[src/rtl/serial_add_sub.sv]
// Bit-serial adder/subtractor: DIGIT bits per cycle through a DIGIT-wide ripple,
// with the carry held in a register between digit cycles and valid/ready on both sides.
module serial_add_sub #(
    parameter int WIDTH = 32,
    parameter int DIGIT = 4
) (
    input  logic             clk,
    input  logic             rst_n,
    input  logic             in_valid,
    output logic             in_ready,
    input  logic [WIDTH-1:0] a,
    input  logic [WIDTH-1:0] b,
    input  logic             cin,
    input  logic             sub,
    output logic             out_valid,
    input  logic             out_ready,
    output logic [WIDTH-1:0] sum,
    output logic             cout,
    output logic             ovf,
    output logic             busy
);

    // state | meaning
    // IDLE  | waiting for operands, in_ready high
    // RUN   | one digit per edge, N edges
    // DONE  | result held, out_valid high until out_ready

    localparam int N  = WIDTH / DIGIT;
    localparam int CW = (N > 1) ? $clog2(N) : 1;

    generate
        if (DIGIT < 1 || DIGIT > WIDTH || (WIDTH % DIGIT) != 0) begin : g_bad_param
            $error("serial_add_sub: DIGIT must lie in 1..WIDTH and divide WIDTH");
        end
    endgenerate

    typedef enum logic [1:0] {
        IDLE = 2'd0,
        RUN  = 2'd1,
        DONE = 2'd2
    } state_t;

    state_t           state_q;
    state_t           state_d;

    logic [WIDTH-1:0] a_q;
    logic [WIDTH-1:0] b_q;
    logic [WIDTH-1:0] acc_q;
    logic [WIDTH-1:0] acc_next;
    logic [WIDTH-1:0] b_in;
    logic             carry_q;
    logic             msb_a_q;
    logic             msb_b_q;
    logic [CW-1:0]    cnt_q;
    logic             last_digit;
    logic [DIGIT-1:0] dsum;
    logic             ripple_c;

    assign b_in       = sub ? ~b : b;
    assign last_digit = (cnt_q == CW'(N - 1));

    always_comb begin
        dsum     = '0;
        ripple_c = carry_q;
        for (int i = 0; i < DIGIT; i++) begin
            dsum[i]  = a_q[i] ^ b_q[i] ^ ripple_c;
            ripple_c = (a_q[i] & b_q[i]) | (ripple_c & (a_q[i] ^ b_q[i]));
        end
    end

    // Completed digit enters at the top so the LSB digit ends at bit 0 after N shifts.
    assign acc_next = (acc_q >> DIGIT) | (WIDTH'(dsum) << (WIDTH - DIGIT));

    always_ff @(posedge clk or negedge rst_n) begin
        if (!rst_n) begin
            state_q <= IDLE;
        end else begin
            state_q <= state_d;
        end
    end

    always_comb begin
        state_d   = state_q;
        in_ready  = 1'b0;
        out_valid = 1'b0;
        busy      = 1'b0;
        case (state_q)
            IDLE: begin
                in_ready = 1'b1;
                if (in_valid) begin
                    state_d = RUN;
                end
            end
            RUN: begin
                busy = 1'b1;
                if (last_digit) begin
                    state_d = DONE;
                end
            end
            DONE: begin
                out_valid = 1'b1;
                busy      = 1'b1;
                if (out_ready) begin
                    state_d = IDLE;
                end
            end
            default: state_d = IDLE;
        endcase
    end

    always_ff @(posedge clk or negedge rst_n) begin
        if (!rst_n) begin
            a_q     <= '0;
            b_q     <= '0;
            acc_q   <= '0;
            carry_q <= 1'b0;
            msb_a_q <= 1'b0;
            msb_b_q <= 1'b0;
            cnt_q   <= '0;
            sum     <= '0;
            cout    <= 1'b0;
            ovf     <= 1'b0;
        end else begin
            case (state_q)
                IDLE: begin
                    if (in_valid) begin
                        a_q     <= a;
                        b_q     <= b_in;
                        carry_q <= sub | cin;
                        msb_a_q <= a[WIDTH-1];
                        msb_b_q <= b_in[WIDTH-1];
                        cnt_q   <= '0;
                    end
                end
                RUN: begin
                    a_q     <= a_q >> DIGIT;
                    b_q     <= b_q >> DIGIT;
                    acc_q   <= acc_next;
                    carry_q <= ripple_c;
                    cnt_q   <= cnt_q + CW'(1);
                    if (last_digit) begin
                        sum  <= acc_next;
                        cout <= ripple_c;
                        ovf  <= (msb_a_q == msb_b_q) && (acc_next[WIDTH-1] != msb_a_q);
                    end
                end
                default: ;
            endcase
        end
    end

endmodule
[config.mk]
export PLATFORM = ihp-sg13g2
export DESIGN_NAME = serial_add_sub
export DESIGN_NICKNAME = d
export VERILOG_FILES = /design/src/rtl/serial_add_sub.sv
export SDC_FILE = /design/constraint.sdc
export NUM_CORES = 1
export LEC_CHECK = 0
export BUFFER_PORTS_ARGS = -buffer_cell sg13g2_buf_2
export CELL_PAD_IN_SITES_DETAIL_PLACEMENT = 0
export CELL_PAD_IN_SITES_GLOBAL_PLACEMENT = 1
export CORE_MARGIN = 22
export CORE_UTILIZATION = 30
export DETAILED_ROUTE_END_ITERATION = 8
export PLACE_DENSITY = 0.54
export SLEW_MARGIN = 20
export SYNTH_ARGS = -nofsm -noshare
export SYNTH_HDL_FRONTEND = slang
export SYNTH_SLANG_ARGS = --single-unit
[constraint.sdc]
create_clock -name clk -period 1.39 [get_ports clk]
set_input_delay 0.417 -clock clk [delete_from_list [all_inputs] [get_ports clk]]
set_output_delay 0.417 -clock clk [all_outputs]
set_load 0.1 [all_outputs]
==> results of run 1 <==
worst max path at each step:
stage                           from      end  slack [ps]  cells after the start
after global placement      in_valid  b_q[18]         150                      5
after CTS                 state_q[0]     busy          -3                      4
after detailed placement    in_valid  b_q[12]         140                      5
final                     state_q[1]     busy          40                      4
after floorplan           state_q[1]     busy          80                      6
after global routing      state_q[1]     busy         -30                      4
routing by layer:
metal / wire [um] / share of wire [%]
Metal3: 10600 / 45
Metal4: 161 / 0.68
Metal5: 0 / 0
Metal2: 13000 / 55
synth_stat cells (all sizes together):
cell | number | area, um2
or2 | 1 | 9.07
a22oi | 38 | 412
dfrbpq | 134 | 6560
inv | 36 | 196
nand2b | 1 | 9.07
nor2 | 31 | 225
a21oi | 56 | 513
a21o | 8 | 102
nor2b | 6 | 58.1
or4 | 1 | 14.5
nand3 | 2 | 18.1
nand4 | 3 | 32.7
buf | 48 | 533
nand2 | 45 | 327
and2 | 28 | 254
o21ai | 47 | 426
or3 | 1 | 12.7
xnor2 | 35 | 508
nor3 | 6 | 54.4
xor2 | 5 | 72.6
mux2 | 58 | 1050
what timing repair did:
action                                  in CTS  in global routing
endpoints found under the setup margin       3                  5
resized for setup                            7                  8
setup buffers                               14                  6
pin swaps                                    0                  2
cloned                                       0                  0
hold endpoints to repair                     0                  0
layout make-up:
cell class              instances  area share, %
repair buffers                224           14.7
clock buffers                  49           10.3
flip-flops and latches        134           45.1
inverters                      36           1.36
multi-input cells             372           28.3
clock inverters                 6          0.224
cell usage in the layout (no fill, tap or decap), types with 2 or more instances in the layout:
cell,n
dfrbpq_1,132
buf_2,123
buf_1,85
mux2_1,58
a21oi_1,55
o21ai_1,47
nand2_1,44
buf_8,42
inv_1,41
a22oi_1,38
xnor2_1,35
nor2_1,30
and2_1,28
buf_16,19
a21o_1,8
nor3_1,6
nor2b_1,5
xor2_1,5
buf_4,4
nand4_1,3
nand3_1,2
dfrbpq_2,2
worst reg2reg max path, stage delays in order (launching register included):
cell and delay [ps]:
dfrbpq_2 200, nand2b_2 130, buf_1 80, buf_1 60, buf_1 60, buf_1 60
buf_1 60, buf_1 60, buf_1 60, buf_1 70, buf_1 70, buf_1 60
buf_1 60, buf_1 70, o21ai_1 90
metrics by stage:
step / cell area [um2] / instances
after global routing: 14600 / 821
after CTS: 14500 / 817
after global placement: 12800 / 748
after floorplan: 11400 / 590
final: 14600 / 821
after detailed placement: 12800 / 748
power breakdown:
part           internal, mW  total [mW]  switching, mW
Clock                  3.42        4.82           1.40
Combinational          2.13        5.64           3.51
Sequential             7.72        8.39          0.670
Total                  13.3        18.8           5.58
sequential cells by signal, indices dropped and copies added (netlist names):
| register | count |
|---|---|
| a_q | 32 |
| acc_q | 28 |
| b_q | 32 |
| carry_q | 1 |
| cnt_q | 3 |
| cout | 1 |
| msb_a_q | 1 |
| msb_b_q | 1 |
| ovf | 1 |
| state_q | 2 |
| sum | 32 |
kinds of logic after synthesis:
group | Yosys count | share of synthesized area, %
buffers and inverters | 84 | 6.40
flip-flops | 134 | 57.6
multiplexers | 58 | 9.24
AO/OA/AOI/OAI | 149 | 12.8
AND/OR/NAND/NOR | 125 | 8.90
XOR/XNOR | 40 | 5.10
==> metrics.txt, run 1 <==
status=finished, violations left; failing checks=fanout limit; Pre-antenna DRT Iters=4; largest net degree at the start of global routing=17; I/O pin total=107; number of global-route vias before repair=around 5100; DRC violations left=0; Detail Route Antenna Nets=0; gr ovfl total=0; Multi-input gate area=roughly 4100 um2; Slew @ Worst Pin=238 ps; Mapped Area=about 11000 um2; Syn Area/Cell=just under 20 um2; worst path buffer plus inverter count=2; max incr delay on CP=about 210 ps; Metal3 global-route usage=under 10%; post-detail-place hpwl=18300 um; core area=between 30000 and 40000 um2; Layout Nets=between 800 and 900; PD cells=between 1000 and 1500 nW/um2; Post-Syn Instances=590; CP Max Fanout=6; Slew Limit Headroom=90.5%; peak supply drop=approximately 0.015 V; fillers=roughly 2300; CTS root buf=buf_8; Hold WC Path Type=input pin to flip-flop; CP top delay family=flip-flops; Die Span Y=roughly 240 um; CTS Buf Count=49; Final min period=1350 ps; Final Max Slew Viols=0; ant diodes=0; num rows=between 50 and 60; register bit total from synthesis=between 100 and 150; CP Launch Type=flip-flop; Synthesis Warnings=1; Fin. Hold Viols=0; GRT busiest layer=Metal2; kind of critical path=flip-flop to output port; insertion delay to the later sink of the worst-skew pair=roughly 370 ps; hold_ws=212 ps; Yosys cell types=27; CTS tree=built; Die Span X=approximately 240 um; routing usage on Metal4=0%; Initial Util=30.4%; CP max stage cell=dfrbpq_2; die area=57100 um2; pins over their fanout limit=1; hold depth=2; Metal2 Use GR=13.9%; FF-to-FF End=state_q[1]; Vias/cell=5.79; syn_nets=660; period utilisation layout=97.3%; worst-case clock skew=about 6.4 ps; R2R setup slack=roughly 90 ps; cell breakdown of the critical path=inv_1 > nand2_1 > nand2_2 > buf_16; Area Growth Syn to Fin=27.7%; hold wc startpoint=out_ready; Total Power=between 15 and 20 mW; Final WS setup=37.2 ps; clk slew on worst S/H paths=approximately 20 ps; via count=roughly 4800; Port Buffer Count=106; CP Data Arrival Time=between 900 and 1000 ps; RSZ-0062 raised after global routing=yes; r2r startpoint=state_q[0]; Initial DRC Count=around 140; Total Routing Usage GR=under 10%; Worst R2R Path Depth=14; n_taps=0; initial antenna violation count=0; Endpoint, Worst Hold=state_q[1]; Crit. End Element=output port; max-cap violations=0; CP Data Required Time=970 ps; leakage=around 1500 nW; final core utilization=about two fifths; CTS Buffer Depth=3; final WL=between 20000 and 25000 um; setup TNS=0 ps; DP Worst Slack=about 140 ps; Post-CTS Hold Buffers=0; endpoints failing setup=0; routability cong.=0.526; first-pass GRT wire length=36300 um; htree depth=5; layout cell share with drive strength beyond 1=about a quarter; Storage cell area=approximately 6600 um2; DR WL/cell=between 20 and 30 um; CTS Sinks=134; Seq/Total Area, Yosys=57.6%; fmax=approximately 740 MHz
Note: power is estimated with default switching activity, not from simulation.
==> inputs of run 2 (changes only) <==
ABC_AREA = 1   (was default)
PLACE_DENSITY = 0.55   (was 0.54)
==> run 2 against run 1 <==
  * The run still ends with fanout limit unresolved
  * Clock power up 0.8%
  * Final area down 1.5%
  * Non-clock buffer count down 17
  * Via count is 3.6% higher
  * Core utilization fell by 0.49 points
  * Hold slack lost 3.6 ps
  * Count of clock-buffer cells in the layout unchanged
  * Critical endpoint unchanged
  * Power increased by 2.5%
  * Die area is 0.63% lower
  * First-iteration DRC count increased by 46%
  * Global-route usage increased by 0.11 points
  * Register-to-register slack improved by 40 ps
==> metrics.txt, run 2 <==
first-pass GRT wire length=37100 um (+2.3%); Slew @ Worst Pin=230 ps (-8.17 ps); gr ovfl total=0 (unchanged); endpoints failing setup=0 (unchanged); CP Max Fanout=3 (-3); fmax=760 MHz (+2.8%); Final Cell Area=14300 um2 (-1.5%); Net Switching=6.28 mW (+13%); FF-to-FF End=b_q[6]; routability cong.=0.524 (-0.29%); Yosys cell types=25 (-7.4%); Pint=13.0 mW (-1.8%); number of global-route vias before repair=5483 (+6.8%); Vias/cell=5.49 (-5.2%); worst-case clock skew=4.82 ps (-1.58 ps); fin cells=897 (+9.3%); core area=37400 um2 (-0.25%); Initial Util=30.3% (-0.16 points); Largest regs=a_q x32, b_q x32, sum x32; Yosys top cell area share=58.0% (+0.44 points); Endpoint, Worst Hold=state_q[1]; setup TNS=0 ps (unchanged); final core utilization=38.4% (-0.49 points); CTS Sinks=134 (unchanged); Net Sw Frac=32.5% (+2.9 points); insertion delay to the later sink of the worst-skew pair=370 ps (about the same); CTS Buffer Depth=3 (unchanged); CTS Buf Count=49 (unchanged); I/O pin total=107 (unchanged); most frequent cells in the layout=167 x o21ai_1, 132 x dfrbpq_1, 132 x buf_2; kind of critical path=flip-flop to output port; fillers=2420 (+3.2%); PD cells=1350 nW/um2 (+4.0%); Port Buffer Count=106 (unchanged); most common cell in the netlist=o21ai_1; DP Worst Slack=147 ps (+3.46 ps); DRC violations left=0 (unchanged); CTS tree=built; Slew Limit Headroom=90.8% (+0.33 points); peak supply drop=0.0140 V (-7.1%); Final min period=1320 ps (-37.4 ps); register bit total from synthesis=134 (unchanged); leakage=1520 nW (-0.88%); Worst R2R Path Depth=8 (-6); Die Span X=238 um (-0.31%); Clock power frac=25.2% (-0.4 points); CP Launch Type=flip-flop; Comb power frac=32.4% (+2.5 points); CP Data Arrival Time=900 ps (-40 ps); commonest non-fill, non-tap cell in the layout=o21ai_1; period utilisation layout=94.6% (-2.7 points); syn_nets=748 (+13%); post-detail-place hpwl=18300 um (about the same); hold depth=2 (unchanged); CP Data Required Time=970 ps (about the same); Layout Nets=963 (+8.6%); Area Growth Syn to Fin=26.8%; Flop pwr share=42.4% (-2.1 points); Hold WC Path Type=input pin to flip-flop; via count=4923 (+3.6%); pins over their fanout limit=1 (unchanged); Synthesis Warnings=1 (unchanged); Post-CTS Hold Buffers=0 (unchanged); layout cell share with drive strength beyond 1=24.1% (+0.21 points); max-cap violations=0 (unchanged); htree depth=5 (unchanged); largest cells by area after synthesis=dfrbpq_1 58%, o21ai_1 13%, nand2_1 5.1%, xor2_1 4.4%, a21oi_1 4.1%; Syn Area/Cell=16.7 um2 (-14%); Placement Cell Area=12800 um2 (-0.35%); RSZ-0062 raised after global routing=no; n_taps=0 (unchanged); Crit. End Element=output port; Pre-antenna DRT Iters=4 (unchanged); Die Span Y=238 um (-0.31%); die area=56700 um2 (-0.63%); num rows=51 (unchanged); R2R setup slack=130 ps (+40 ps); largest net degree at the start of global routing=17 (unchanged); Mapped Area=11300 um2 (-0.76%); Final WS setup=74.6 ps (+37.4 ps); r2r startpoint=state_q[0]; Synth area leader=dfrbpq_1; ant diodes=0 (unchanged); Inst Count DP=839 (+12%); failing checks=fanout limit; Seq/Total Area, Yosys=58.0% (+0.44 points); Post-synth top flop=dfrbpq_1; Detail Route Antenna Nets=0 (unchanged); CTS root buf=buf_8; Post-Syn Instances=678 (+15%); clk slew on worst S/H paths=20 ps (about the same); Total Power=19.3 mW (+2.5%); Final Max Slew Viols=0 (unchanged); hold wc startpoint=out_ready; hold_ws=209 ps (-3.56 ps); Total Routing Usage GR=5.67% (+0.11 points); status=finished, violations left; initial antenna violation count=0 (unchanged); Fin. Hold Viols=0 (unchanged); Initial DRC Count=198 (+46%); DR WL/cell=26.6 um (-7.8%); final WL=23900 um (+0.74%); Post-synth top cells=167 x o21ai_1, 134 x dfrbpq_1, 82 x inv_1
## run 2: power groups by stage
stage	Sequential [mW]	Clock (mW)	Combinational, mW
3_5_place_dp	8.24	0	6.29
2_1_floorplan	9.51	0	3.20
3_3_place_gp	8.21	0	6.23
5_1_grt	8.32	5.14	7.00
4_1_cts	8.21	4.93	6.36
6_report	8.19	4.86	6.27
## run 2: logic make-up after synthesis
group | count (synthesis) | synth area share [%]
AO/OA/AOI/OAI | 220 | 17.7
AND/OR/NAND/NOR | 154 | 10.8
flip-flops | 134 | 58.0
buffers and inverters | 130 | 8.18
XOR/XNOR | 37 | 4.75
multiplexers | 3 | 0.481
## run 2: critical path, stage by stage (launching register included)
cell and delay, ps:
dfrbpq_2 200, inv_1 60, nor2_2 90, inv_4 40, nand2_2 60, buf_16 90
## run 2: worst max path at each step
stage / slack, ps / cells past startpoint / to / startpoint
3_5_place_dp: 150 / 8 / a_q[20] / in_valid
2_1_floorplan: -50 / 4 / busy / state_q[1]
3_3_place_gp: 150 / 8 / cnt_q[1] / in_valid
6_report: 70 / 5 / busy / state_q[0]
4_1_cts: 0.4 / 5 / busy / state_q[0]
5_1_grt: 9 / 5 / busy / state_q[0]
## run 2: routing by layer
metal	routed length [um]	vias to the layer above	global-route usage, %
Metal5	0	-	0
Metal4	129	0	0.0765
Metal3	11100	13	9.45
Metal2	12700	2170	13.6
Metal1	-	2740	-
## run 2: timing repair
item | 4_1_cts | 5_1_grt
pin swaps | 1 | 1
endpoints found under the setup margin | 1 | 12
gates resized for setup | 3 | 4
endpoints found under the hold margin | 0 | 0
setup buffers | 1 | 2
## run 2: area by class of cell
cell class | instances | area, um2 | share of cell area (%)
Clock buffer | 49 | 1500 | 10.5
Clock inverter | 6 | 32.7 | 0.228
Inverter | 87 | 490 | 3.42
Multi-Input combinational cell | 414 | 3830 | 26.7
Sequential cell | 134 | 6570 | 45.8
Timing Repair Buffer | 207 | 1910 | 13.3
